--- src/rtl/free_list_mp.sv ---
// Multi-port physical-register free list for the rename stage.
// Circular FIFO with enqueue forwarding and head checkpoints for rollback.
module free_list_mp #(
    parameter int DEPTH     = 32,
    parameter int WIDTH     = 2,
    parameter int PR_W      = 6,
    parameter int NUM_CKPT  = 4,
    parameter int INIT_FULL = 0,
    parameter int INIT_BASE = 32
) (
    input  logic                          clk,
    input  logic                          reset,
    input  logic [$clog2(WIDTH+1)-1:0]    deq_cnt,
    output logic [WIDTH*PR_W-1:0]         deq_pr,
    output logic [WIDTH-1:0]              deq_valid,
    input  logic [$clog2(WIDTH+1)-1:0]    enq_cnt,
    input  logic [WIDTH*PR_W-1:0]         enq_pr,
    output logic                          enq_accepted,
    input  logic                          ckpt_save_en,
    input  logic [$clog2(NUM_CKPT)-1:0]   ckpt_save_id,
    input  logic                          ckpt_restore_en,
    input  logic [$clog2(NUM_CKPT)-1:0]   ckpt_restore_id,
    output logic [$clog2(DEPTH+1)-1:0]    count,
    output logic                          is_empty,
    output logic                          is_full,
    output logic                          restore_error
);

    localparam int AW = $clog2(DEPTH);
    localparam int PW = AW + 1;

    typedef logic [PW-1:0] ptr_t;

    logic [PR_W-1:0] mem [DEPTH];
    ptr_t            ckpt_q [NUM_CKPT];
    ptr_t            head_q;
    ptr_t            tail_q;
    ptr_t            head_d;
    ptr_t            tail_d;
    logic            err_q;

    ptr_t            cnt;
    ptr_t            eff_deq;
    ptr_t            stored_deq;
    ptr_t            space;
    ptr_t            enq_n;
    ptr_t            avail;
    ptr_t            grant;
    ptr_t            ckpt_sel;
    ptr_t            rst_dist;
    logic            restore_ok;

    logic [PR_W-1:0] enq_slot [WIDTH];
    logic [AW-1:0]   rd_idx [WIDTH];
    logic [AW-1:0]   wr_idx [WIDTH];

    always_comb begin
        for (int i = 0; i < WIDTH; i++) begin
            ptr_t rp;
            ptr_t wp;
            enq_slot[i] = enq_pr[i*PR_W +: PR_W];
            rp          = head_q + ptr_t'(i);
            wp          = tail_q + ptr_t'(i);
            rd_idx[i]   = rp[AW-1:0];
            wr_idx[i]   = wp[AW-1:0];
        end
    end

    // A restore suppresses allocation, so only stored entries leaving
    // through real dequeues may make room for this cycle's frees.
    always_comb begin
        cnt          = tail_q - head_q;
        eff_deq      = ckpt_restore_en ? '0 : ptr_t'(deq_cnt);
        stored_deq   = (eff_deq < cnt) ? eff_deq : cnt;
        space        = ptr_t'(DEPTH) - cnt + stored_deq;
        enq_accepted = (enq_cnt != '0) && (ptr_t'(enq_cnt) <= space);
        enq_n        = enq_accepted ? ptr_t'(enq_cnt) : '0;
        avail        = cnt + enq_n;
        grant        = (eff_deq < avail) ? eff_deq : avail;
    end

    always_comb begin
        deq_pr    = '0;
        deq_valid = '0;
        for (int i = 0; i < WIDTH; i++) begin
            logic [PR_W-1:0] fwd;
            fwd = '0;
            for (int j = 0; j < WIDTH; j++) begin
                if (ptr_t'(j) + cnt == ptr_t'(i)) begin
                    fwd = enq_slot[j];
                end
            end
            if (ptr_t'(i) < grant) begin
                deq_valid[i] = 1'b1;
                if (ptr_t'(i) < cnt) begin
                    deq_pr[i*PR_W +: PR_W] = mem[rd_idx[i]];
                end else begin
                    deq_pr[i*PR_W +: PR_W] = fwd;
                end
            end
        end
    end

    // A checkpoint older than one full lap of tail would resurrect
    // entries that have since been overwritten, so it is rejected.
    always_comb begin
        tail_d     = tail_q + enq_n;
        ckpt_sel   = ckpt_q[ckpt_restore_id];
        rst_dist   = tail_d - ckpt_sel;
        restore_ok = (rst_dist <= ptr_t'(DEPTH));
        head_d     = head_q + grant;
        if (ckpt_restore_en && restore_ok) begin
            head_d = ckpt_sel;
        end
    end

    always_ff @(posedge clk) begin
        if (reset) begin
            head_q <= '0;
            tail_q <= (INIT_FULL != 0) ? ptr_t'(DEPTH) : '0;
            err_q  <= 1'b0;
            for (int k = 0; k < NUM_CKPT; k++) begin
                ckpt_q[k] <= '0;
            end
        end else begin
            head_q <= head_d;
            tail_q <= tail_d;
            if (ckpt_restore_en && !restore_ok) begin
                err_q <= 1'b1;
            end
            if (ckpt_save_en && !ckpt_restore_en) begin
                ckpt_q[ckpt_save_id] <= head_d;
            end
        end
    end

    always_ff @(posedge clk) begin
        if (reset) begin
            if (INIT_FULL != 0) begin
                for (int k = 0; k < DEPTH; k++) begin
                    mem[k] <= PR_W'(INIT_BASE + k);
                end
            end
        end else begin
            for (int i = 0; i < WIDTH; i++) begin
                if (ptr_t'(i) < enq_n) begin
                    mem[wr_idx[i]] <= enq_slot[i];
                end
            end
        end
    end

    assign count         = cnt;
    assign is_empty      = (cnt == '0);
    assign is_full       = (cnt == ptr_t'(DEPTH));
    assign restore_error = err_q;

endmodule
--- config.mk ---
export PLATFORM = ihp-sg13g2
export DESIGN_NAME = free_list_mp
export DESIGN_NICKNAME = d
export VERILOG_FILES = /design/src/rtl/free_list_mp.sv
export SDC_FILE = /design/constraint.sdc
export NUM_CORES = 1
export LEC_CHECK = 0
export ABC_AREA = 1
export BUFFER_PORTS_ARGS = -buffer_cell sg13g2_buf_2
export CAP_MARGIN = 20
export CORE_MARGIN = 22
export CORE_UTILIZATION = 63
export CTS_BUF_LIST = sg13g2_buf_16
export DETAILED_ROUTE_END_ITERATION = 10
export GPL_ROUTABILITY_DRIVEN = 1
export GPL_TIMING_DRIVEN = 1
export PLACE_DENSITY_LB_ADDON = 0.15
export SYNTH_ARGS = -nofsm -noshare
export SYNTH_HDL_FRONTEND = slang
export SYNTH_SLANG_ARGS = --single-unit
--- constraint.sdc ---
create_clock -name clk -period 3.15 [get_ports clk]
set_input_delay 0.315 -clock clk [delete_from_list [all_inputs] [get_ports clk]]
set_output_delay 0.315 -clock clk [all_outputs]
set_load 0.05 [all_outputs]
---- After elaboration in Yosys (flattened, before gate mapping) ----
Memories as Yosys holds them, arrays and structs flattened. A register that Yosys moved wholly into a read port is not among the register bits.
Index checks and enable logic that the tools add are counted.
operators by class
  $add $sub $neg .......................... 10
  eq/ne operators ......................... 3
  $lt $le $gt $ge ......................... 10
  mux-type cells .......................... 30
  reductions and logical operators ........ 10
operator list
  operator                                                   number
  2-to-1 mux 6 bit                                           12
  less-than comparator 1 x 6 -> 1 bit, first input constant  4
  2-to-1 mux 1 bit                                           14
  adder 6 x 2 -> 6 bit                                       2
  adder 6 bit                                                2
  == test 6 x 1 -> 1 bit, second input constant              2
  zero test 6 bit                                            2
  less-than comparator 2 x 6 -> 1 bit                        2
  subtractor 6 bit                                           2
  adder 5 x 1 -> 5 bit, second input constant                2
  adder 1 x 6 -> 6 bit, first input constant                 1
  == test 6 bit, second input constant                       1
  less-or-equal comparator 2 x 6 -> 1 bit                    1
  less-or-equal comparator 6 bit, second input constant      1
  2-to-1 mux 2 bit                                           3
  OR reduction 6 bit                                         1
  subtractor 6 bit, first input constant                     1
  2-to-1 mux 5 bit                                           1
  logical AND 1 bit                                          4
  less-than comparator 1 x 2 -> 1 bit, first input constant  2
  zero test 1 bit                                            2
  nonzero test 2 bit                                         1
word-level totals
  bits in registers ....................... 13
  bits in writable memories ............... 216
  word-level logic and storage cells ...... 68
  input port bits ......................... 24
  memories kept ........................... 2
  output and inout bits ................... 24
memory list
  name    depth  width  read ports  clocked after Yosys merged registers in  write ports  RTL line  text
  mem     32     6      2           1                                        2            34        logic [PR_W-1:0] mem [DEPTH];
  ckpt_q  4      6      1           0                                        4            35        ptr_t ckpt_q [NUM_CKPT];

---- Depth between registers and ports, before layout ----
Gate-level depths: netlist of run 1.
  word-level depth ........................ 13
  gate-level depth with buffers ........... 39
  depth with buffers taken out ............ 37

---- Least setup slack after synthesis of run 1 ----
OpenSTA, ideal clock, no wires.
  kind .................................... reg-to-output
  start ................................... register tail_q[0]
  end ..................................... output deq_pr[0]
  path buffers ............................ 2
  data arrival time ....................... 2.733 ns
  data required time ...................... 2.835 ns
  stages on the path, launching flop included .. 26
  path slack .............................. 0.102 ns
  path through ............................ dfrbpq_1 -> buf_8 -> inv_8 -> nand2_2 -> a21oi_2 -> nand2_2 -> nand3_1 -> nand2_2 -> xor2_1 -> nor2_2 -> nand2_2 -> nand2_2 -> nand2_2 -> nand2_1 -> nand2_1 -> nand2_2 -> nand2_2 -> nand2_2 -> nor2_1 -> inv_1 -> o21ai_1 -> o21ai_1 -> nand2_1 -> nand2_1 -> buf_1 -> a221oi_1
between the ends
  cells in the longest elaborated chain, start to end .. 12
  elaborated cells between the ends (all ways) .. 20
  those cells by class .................... 5 x add/sub; 5 x order compare; 7 x mux; 3 x reduce/logical
RTL lines
  element                                  RTL line  text
  start, declared                          37        ptr_t tail_q;
  start signal, assigned                   120       tail_q <= (INIT_FULL != 0) ? ptr_t'(DEPTH) : '0;
  start signal, assigned                   127       tail_q <= tail_d;
  subtractor 6 bit *                       72        cnt = tail_q - head_q;
  via count[4]                             23        output logic [$clog2(DEPTH+1)-1:0] count,
  less-than comparator 2 x 6 -> 1 bit      74        stored_deq = (eff_deq < cnt) ? eff_deq : cnt;
  2-to-1 mux 6 bit                         74
  adder 6 bit                              75        space = ptr_t'(DEPTH) - cnt + stored_deq;
  less-or-equal comparator 2 x 6 -> 1 bit  76        enq_accepted = (enq_cnt != '0) && (ptr_t'(enq_cnt) <= space);
  logical AND 1 bit                        76
  2-to-1 mux 2 bit                         77        enq_n = enq_accepted ? ptr_t'(enq_cnt) : '0;
  adder 6 x 2 -> 6 bit                     78        avail = cnt + enq_n;
  less-than comparator 2 x 6 -> 1 bit      79        grant = (eff_deq < avail) ? eff_deq : avail;
  2-to-1 mux 6 bit                         79
  less-than comparator 1 x 6 -> 1 bit      93        if (ptr_t'(i) < grant) begin
  2-to-1 mux 6 bit *                       93
  end, declared                            14        output logic [WIDTH*PR_W-1:0] deq_pr,
The timed path passes the listed nets; every way through them passes the cells marked *.

==> results of run 1 <==
[through the flow]
stage	util, %	setup WS (ns)	TNS, ns	cells
2_1_floorplan	-	0.1023	0	2232
3_3_place_gp	68.82	0.1399	0	2295
3_5_place_dp	68.82	-0.03887	-0.1457	2295
4_1_cts	73.46	0.006347	0	2339
5_1_grt	74.69	-0.2416	-7.969	2379
6_report	74.69	-0.03025	-0.2704	2379
[worst paths after layout]
path / start / end / slack [ns]
worst min register to register: ckpt_q[0][4] / ckpt_q[0][4] / 0.30
worst max-delay path: tail_q[0] / ckpt_q[3][0] / -0.03
worst max register to register: tail_q[0] / ckpt_q[3][0] / -0.03
worst min-delay path: ckpt_q[0][4] / ckpt_q[0][4] / 0.30
[area by class of cell]
type	instances	area, sq um
Clock buffer	41	1860
Sequential cell	229	11220
Clock inverter	1	10.89
Inverter	174	988.8
Tie cell	229	1662
Timing Repair Buffer	272	2292
Multi-Input combinational cell	1433	13280
Fill cell	1983	10610
[registers in the layout (all words and copies together), names as in the netlist]
name,cells
ckpt_q,24
head_q,6
mem,192
restore_error,1
tail_q,6
[synth_stat cells]
| cell | number |
|---|---|
| a21o_1 | 12 |
| a21oi_1 | 92 |
| a21oi_2 | 2 |
| a221oi_1 | 91 |
| a22oi_1 | 183 |
| and2_1 | 8 |
| and3_1 | 1 |
| buf_1 | 145 |
| buf_2 | 12 |
| buf_4 | 4 |
| buf_8 | 6 |
| dfrbpq_1 | 229 |
| inv_1 | 167 |
| inv_2 | 4 |
| inv_4 | 1 |
| inv_8 | 2 |
| nand2_1 | 355 |
| nand2_2 | 41 |
| nand2b_1 | 3 |
| nand3_1 | 221 |
| nand3b_1 | 4 |
| nand4_1 | 16 |
| nor2_1 | 208 |
| nor2_2 | 5 |
| nor2b_1 | 9 |
| nor3_1 | 17 |
| nor4_1 | 1 |
| o21ai_1 | 137 |
| or2_1 | 1 |
| tiehi | 1 |
| xnor2_1 | 20 |
| xor2_1 | 6 |
[repair_timing]
action,CTS,global route
setup buffers,2,40
cloned,0,0
gates resized for setup,12,51
pin swaps,1,38
endpoints found under the setup margin,21,148
[critical path: cells and delay by family (launching register included)]
family                    cells  cell delay (ns)
and+or+nand+nor              23             1.89
xor gates and xnor gates      3             0.39
buffers and inverters         4             0.35
AOI/OAI and AO/OA             2             0.23
DFF                           1             0.20
[per-layer routing]
metal	part of all wire, %	up-vias
Metal3	41	1485
Metal1	-	7642
Metal2	43	7593
Metal5	1.6	-
Metal4	15	100
[power breakdown]
| group | total (W) | internal [W] | switching [W] |
|---|---|---|---|
| registers | 0.00495 | 0.00463 | 0.000317 |
| logic | 0.00439 | 0.00142 | 0.00297 |
| clock network | 0.00283 | 0.00190 | 0.000928 |
| total | 0.0122 | 0.00795 | 0.00421 |
[cell families (layout without fill, tap and decap cells)]
| group | count (synthesis) | after routing |
|---|---|---|
| and+or+nand+nor | 890 | 890 |
| AOI/OAI and AO/OA | 517 | 517 |
| buffers and inverters | 341 | 488 |
| DFF | 229 | 229 |
| xor gates and xnor gates | 26 | 26 |
| other | 1 | 229 |
==> metrics, run 1 <==
RSZ-0062 raised after global routing true; WL per Instance 32.50 um; Arrival @ worst endpoint 3.32 ns; DR vias 16820; post-synthesis compound-gate area fraction 20.84%; Vias/cell 7.070; tapcells inserted 0; antenna viol nets, final 0; failing checks setup timing; Net count, final around 2400; max cap viols 0; die width 249.9 um; Max FO, Critical Path 7; drt initial violations 2068; sequential element share of the synthesized area a little over two fifths; Die ar. approximately 62000 sq um; vias in the first global route around 15000; Metal4 GRT Util ~2.5%; Total GRT Usage roughly 16%; first-pass GRT wire length 110900 um; Tcrit/Tclk final 101.0%; pins over their fanout limit 0; Remaining DRCs 0; Post-Syn Instances 2004; antenna cell count 0; mux cell area share after synthesis 0%; CP max stage delay roughly 0.2 ns; Post-Syn Area 26710 sq um; DR pass1 iterations 5; Hold Slack around 0.30 ns; global-route layer with the greatest usage Metal2; most used cell, CP nand2_2; Metal2 Use GR around two fifths; Initial Util 63.69%; xor/xnor share of the synthesized area 1.414%; Worst-Skew Late Latency 0.26 ns; Metal4 WL post-DR 11360 um; DP Area just under 30000 sq um; Hold/Removal Path Class reg -> reg; Pwr per Cell Area just under 400 nW/um^2; Least-Margin Pin Slew 0.7672 ns; fmax 314.4 MHz; CTS tree built; worst-path cell with the longest stage delay dfrbpq_2; hold path depth 2; pin count of the biggest net entering global routing 9; Max clock buf depth 3; hold_buf cts 0; Metal3 WL 31860 um; Congestion Overflow GR 0; Sink Count ~230; Num CTS Buffers 38; # H-tree levels 3; WS Path Type reg -> reg; clock skew around 0.0042 ns; WL Metal2 32870 um; leading cell type in the layout, fill and taps excluded nand2_1; Worst setup EP type flop; top cells by area, synth dfrbpq_1 (42%), nand2_1 (9.6%), nand3_1 (7.5%); cell accounting for the most synthesized area dfrbpq_1; Total Power ~0.012 W; Die H around 250 um; GP Congestion 0.6201; clock transition at the registers of the reported paths 0.02 ns; count of different cell masters after synthesis 32; Synth top area share 42.02%; slack of the critical path -0.03025 ns; status finished, violations left; detailed-placement wirelength estimate 59530 um; Root Buffer Master buf_16; initial antenna violation count 0; layout cell share with drive strength beyond 1 9.079%; Synth warnings 1; I/O pins 48; post-layout min period about 3.2 ns; Avg Cell Area, Syn approximately 13 sq um; Synth-to-Final Area Change 17.28%; main combinational cell family by area after synthesis simple AND/OR/NAND/NOR gates; Simple-Gate Fraction of Synth Area 26.91%; reg2reg path depth 32; Startpoint Class flop; commonest non-fill, non-tap cells in the layout nand2_1 (329), tiehi (229), dfrbpq_1 (226); Buffers on Ports 47; Rows 54; design area 31320 sq um; Peak supply drop 7.459 mV; grt Metal3 use 23.63%; Final setup viols 15; Worst Path Required 3.29 ns; max-slew violations 0; core area 41930 sq um; Final Hold Viols 0; Leak a little over 800 nW; worst relative slew slack between 60% and 70%; synthesized flop and latch total 229; drt total wl 77330 um
Note: power is estimated with default switching activity, not from simulation.
==> run 2, diff against run 1 <==
Settings changed: CELL_PAD_IN_SITES_DETAIL_PLACEMENT set to 1, CELL_PAD_IN_SITES_GLOBAL_PLACEMENT set to 1, CORE_UTILIZATION 63 to 45.
==> metrics, run 2 (synthesis gave the netlist of run 1 again) <==
Startpoint Class flop; pins over their fanout limit 0 (unchanged); post-layout min period 3.202 ns (+0.02162 ns); max-slew violations 0 (unchanged); Congestion Overflow GR 0 (unchanged); Tcrit/Tclk final 101.6% (+0.69 points); Peak supply drop 9.261 mV (+24%); status finished, violations left; DP Area 28770 sq um (-0.31%); Worst-Skew Late Latency 0.27 ns (about the same); Largest register FFs 192 (unchanged); Arrival @ worst endpoint 2.89 ns (-0.43 ns); WL per Instance 36.02 um (+11%); Vias/cell 6.828 (-3.4%); Hold/Removal Path Class reg -> reg; die width 287.6 um (+15%); Max clock buf depth 3 (unchanged); hold_buf cts 0 (unchanged); Synth-to-Final Area Change 18.39%; sequential power share 39.5% (-1.2 points); reg2reg path depth 33 (+3.1%); design area 31620 sq um (+0.95%); Clock Power Share 22.9% (-0.3 points); clock skew 0.01253 ns (+0.008293 ns); r2r startpoint tail_q[1]; Max Used Layer Metal5; Max FO, Critical Path 5 (-2); pin count of the biggest net entering global routing 9 (unchanged); Switch Pwr 0.004411 W (+4.7%); Sw Ratio 35.24% (+0.61 points); Final Hold Viols 0 (unchanged); Worst setup EP type output port; Total GRT Usage 13.37% (-2.5 points); # H-tree levels 3 (unchanged); WL Metal2 42590 um (+30%); commonest non-fill, non-tap cells in the layout nand2_1 (318), tiehi (229), dfrbpq_1 (225); CTS tree built; Root Buffer Master buf_16; fmax 312.3 MHz (-0.68%); Comb pwr share 37.5% (+1.4 points); Metal3 WL 37080 um (+16%); Pwr per Cell Area 395.9 nW/um^2 (+1.9%); antenna cell count 0 (unchanged); Pint 0.008103 W (+1.9%); layout cell share with drive strength beyond 1 9.913% (+0.83 points); Rows 64 (+19%); Worst Path Required 2.83 ns (-0.46 ns); Initial Util 45.36% (-18 points); DR pass1 iterations 5 (unchanged); Buffers on Ports 47 (unchanged); initial antenna violation count 0 (unchanged); GP Congestion 0.5443 (-12%); Final setup viols 6 (-9); core area 58870 sq um (+40%); Net count, final 2423 (+0.92%); detailed-placement wirelength estimate 65930 um (+11%); antenna viol nets, final 0 (unchanged); WS Path Type reg -> out; Largest regs mem (192), ckpt_q (24); hold path depth 2 (unchanged); RSZ-0062 raised after global routing true; leading cell type in the layout, fill and taps excluded nand2_1; Sink Count 229 (unchanged); failing checks setup timing; tapcells inserted 0 (unchanged); worst-case hold path end point restore_error; Die H 287.6 um (+15%); most flop-heavy register mem; Metal4 WL post-DR 6620 um (-42%); Die ar. 82720 sq um (+32%); drt initial violations 1275 (-38%); slack of the critical path -0.05187 ns (-0.02162 ns); Least-Margin Pin Slew 0.8332 ns (+0.06601 ns); Hold Startpoint restore_error; drt total wl 86480 um (+12%); first-pass GRT wire length 123500 um (+11%); r2r setup slk -0.02 ns (about the same); Remaining DRCs 0 (unchanged); DR vias 16390 (-2.5%); Leak 1608 nW (+94%); vias in the first global route 15850 (+6.5%); Reg2Reg Capture Point ckpt_q[3][2]; Total Power 0.01252 W (+2.9%); clock transition at the registers of the reported paths 0.03 ns (about the same); Num CTS Buffers 38 (unchanged); worst relative slew slack 66.77% (-2.6 points); max cap viols 0 (unchanged); I/O pins 48 (unchanged)
## run 2: routing by layer
layer,vias to the layer above,track usage [%]
Metal5,-,0
Metal4,17,1.078
Metal3,787,20.66
Metal1,7682,-
Metal2,7908,33.18
## run 2: area by class of cell
cell class	instances	area, sq um
Multi-Input combinational cell	1433	13380
Fill cell	4244	27260
Inverter	174	1003
Clock inverter	1	10.89
Clock buffer	41	1860
Sequential cell	229	11230
Timing Repair Buffer	294	2477
Tie cell	229	1662
## run 2: worst max-delay path: stages, from the launching register on
cell and delay [ns]:
dfrbpq_2 0.22, inv_8 0.04, nor2_2 0.07, a21oi_2 0.05
nand2_2 0.05, nand3_1 0.10, nand2_2 0.06, xor2_1 0.15
buf_2 0.13, and2_1 0.12, buf_1 0.10, buf_1 0.08
buf_1 0.08, buf_1 0.07, buf_1 0.07, buf_1 0.06
buf_1 0.06, buf_1 0.06, nor2b_1 0.10, nand2_1 0.06
o21ai_1 0.07, nand2_1 0.09, nand2_2 0.04, nand2_2 0.06
buf_8 0.09, buf_1 0.07, a221oi_1 0.26, buf_4 0.22
## run 2: worst max-delay path by stage
stage,start,to,depth (start not counted)
final,tail_q[1],deq_pr[4],27
after global routing,tail_q[1],deq_pr[4],27
after CTS,tail_q[0],deq_pr[3],26
after detailed placement,tail_q[0],deq_pr[3],25
after global placement,tail_q[0],deq_pr[3],27
after floorplan,tail_q[0],deq_pr[0],25
## run 2: stage by stage
step,utilization (%),setup slack (ns),setup TNS (ns),instances,hold slack (ns)
2_1_floorplan,-,0.1023,0,2232,0.2766
6_report,53.70,-0.05187,-0.1511,2401,0.2965
3_5_place_dp,48.87,0.04392,0,2293,0.2932
5_1_grt,53.70,-0.2842,-8.621,2401,0.2605
4_1_cts,52.44,-0.01644,-0.01644,2358,0.2642
3_3_place_gp,48.87,0.1711,0,2293,0.2876
## run 2: power groups by stage
stage	registers, W	logic, W	clock network, W
2_1_floorplan	0.00482	0.00266	0
3_3_place_gp	0.00496	0.00379	0
3_5_place_dp	0.00497	0.00388	0
4_1_cts	0.00494	0.00410	0.00287
5_1_grt	0.00499	0.00501	0.00299
6_report	0.00495	0.00470	0.00287
## run 2: what timing repair did
action | 4_1_cts | 5_1_grt
endpoints found under the setup margin | 13 | 175
setup buffers | 23 | 43
gates resized for setup | 17 | 86
gates cloned | 0 | 0
pin swaps | 16 | 38
==> run 3, diff against run 2 <==
Settings changed: PLACE_DENSITY_LB_ADDON 0.15 to 0.25.
==> metrics, run 3 (synthesis gave the netlist of run 1 again) <==
status finished, violations left; failing checks setup timing; Sink Count 229 (unchanged); CTS tree built; max-slew violations 0 (unchanged); DR pass1 iterations 5 (unchanged); max cap viols 0 (unchanged); clock transition at the registers of the reported paths 0.03 ns (about the same); Vias/cell 6.923 (+1.4%); hold_buf cts 0 (unchanged); Largest regs mem (192), ckpt_q (24); worst relative slew slack 67.91% (+1.1 points); layout cell share with drive strength beyond 1 9.310% (-0.60 points); # H-tree levels 3 (unchanged); GP Congestion 0.5525 (+1.5%); most used cell, CP nand2_2; drt initial violations 1465 (+15%); Num CTS Buffers 38 (unchanged); slack of the critical path -0.1362 ns (-0.08431 ns); first-pass GRT wire length 125000 um (+1.2%); clock skew 0.006088 ns (-0.006445 ns); die width 287.6 um (unchanged); antenna cell count 0 (unchanged); Congestion Overflow GR 0 (unchanged); Metal3 WL 37690 um (+1.6%); Final Hold Viols 0 (unchanged); final setup TNS -3.057 ns (-2.906 ns); pins over their fanout limit 0 (unchanged); Worst Path Buf+Inv 5 (-8); fill count 4278 (+0.80%); r2r setup slk -0.14 ns (-0.12 ns); Pwr per Cell Area 394.5 nW/um^2 (-0.34%); Largest register FFs 192 (unchanged); WL per Instance 36.59 um (+1.6%); Initial Util 45.36% (unchanged); Worst-Skew Late Latency 0.26 ns (about the same); Max clock buf depth 3 (unchanged); Max FO, Critical Path 5 (unchanged); Peak supply drop 11.85 mV (+28%); DR vias 16660 (+1.6%); Root Buffer Master buf_16; Worst setup EP type flop; worst-path cell with the longest stage delay xor2_1; Remaining DRCs 0 (unchanged); drt total wl 88030 um (+1.8%); Metal4 WL post-DR 8352 um (+26%); commonest non-fill, non-tap cells in the layout nand2_1 (324), tiehi (229), dfrbpq_1 (227); Final setup viols 37 (+31); pin count of the biggest net entering global routing 9 (unchanged); initial antenna violation count 0 (unchanged); Tcrit/Tclk final 104.3% (+2.7 points); Net count, final 2428 (+0.21%); Synth-to-Final Area Change 18.06%; post-layout min period 3.286 ns (+0.08431 ns); antenna viol nets, final 0 (unchanged); leading cell type in the layout, fill and taps excluded nand2_1; Rows 64 (unchanged); core area 58870 sq um (unchanged); Leak 1598 nW (-0.63%); tapcells inserted 0 (unchanged); Top Family by Delay on Critical Path simple AND/OR/NAND/NOR gates; Hold/Removal Path Class reg -> reg; Least-Margin Pin Slew 0.8047 ns (-0.02854 ns); RSZ-0062 raised after global routing true; CP max stage delay 0.22 ns (-0.04 ns); Worst Path Required 3.27 ns (+0.44 ns); detailed-placement wirelength estimate 67270 um (+2.0%); Die H 287.6 um (unchanged); WS Path Type reg -> reg; cell total after placement 2309 (+0.70%); most flop-heavy register mem; Total GRT Usage 13.56% (+0.19 points); fmax 304.3 MHz (-2.6%); I/O pins 48 (unchanged); Arrival @ worst endpoint 3.41 ns (+0.52 ns); Buffers on Ports 47 (unchanged); Non-Filler Instances 2406 (+0.21%); Die ar. 82720 sq um (unchanged); vias in the first global route 15860 (+0.076%); Startpoint Class flop; WL Metal2 41850 um (-1.7%)
[run 3: worst paths after layout]
| check | from | to | depth (start not counted) |
|---|---|---|---|
| worst min register to register | ckpt_q[0][2] | ckpt_q[0][2] | 2 |
| worst min-delay path | ckpt_q[0][2] | ckpt_q[0][2] | 2 |
| worst max register to register | tail_q[1] | ckpt_q[1][4] | 30 |
| worst max-delay path | tail_q[1] | ckpt_q[1][4] | 30 |
[run 3: final cells by class]
| cell class | instances | area (sq um) | area share (%) |
|---|---|---|---|
| Timing Repair Buffer | 299 | 2471 | 7.838 |
| Sequential cell | 229 | 11220 | 35.59 |
| Clock buffer | 41 | 1860 | 5.899 |
| Tie cell | 229 | 1662 | 5.271 |
| Inverter | 174 | 1005 | 3.188 |
| Clock inverter | 1 | 10.89 | 0.03453 |
| Multi-Input combinational cell | 1433 | 13300 | 42.18 |
[run 3: what timing repair did]
item | CTS | global route
setup endpoints to repair | 14 | 99
pin swaps | 9 | 32
endpoints found under the hold margin | 0 | 0
gates cloned | 0 | 0
resized for setup | 13 | 59
setup buffers | 9 | 46
[run 3: per-stage QoR]
stage / area, sq um / hold WS [ns] / worst slack, ns / total power (W) / utilization (%)
detailed placement: 28950 / 0.2929 / 0.03181 / 0.008947 / 49.17
finish: 31530 / 0.2966 / -0.1362 / 0.01244 / 53.55
floorplan: 28360 / 0.2766 / 0.1023 / 0.007485 / -
CTS: 30920 / 0.3023 / 0.003196 / 0.01189 / 52.53
global placement: 28950 / 0.2877 / 0.1455 / 0.008819 / 49.17
global route: 31530 / 0.3117 / -0.4124 / 0.01289 / 53.55
[run 3: layer usage]
layer   share of wire (%)  GRT usage [%]
Metal5               0.16              0
Metal3                 43          20.90
Metal2                 48          33.57
Metal4                9.5          1.263
[run 3: power breakdown]
group	switching, W	internal (W)
combinational	0.00311	0.00149
clock	0.000987	0.00190
sequential	0.000319	0.00463
[run 3: tightest hold or removal path, cell delays in order, from the launching register on]
cell,delay [ns]
dfrbpq_1,0.17
inv_1,0.03
o21ai_1,0.05
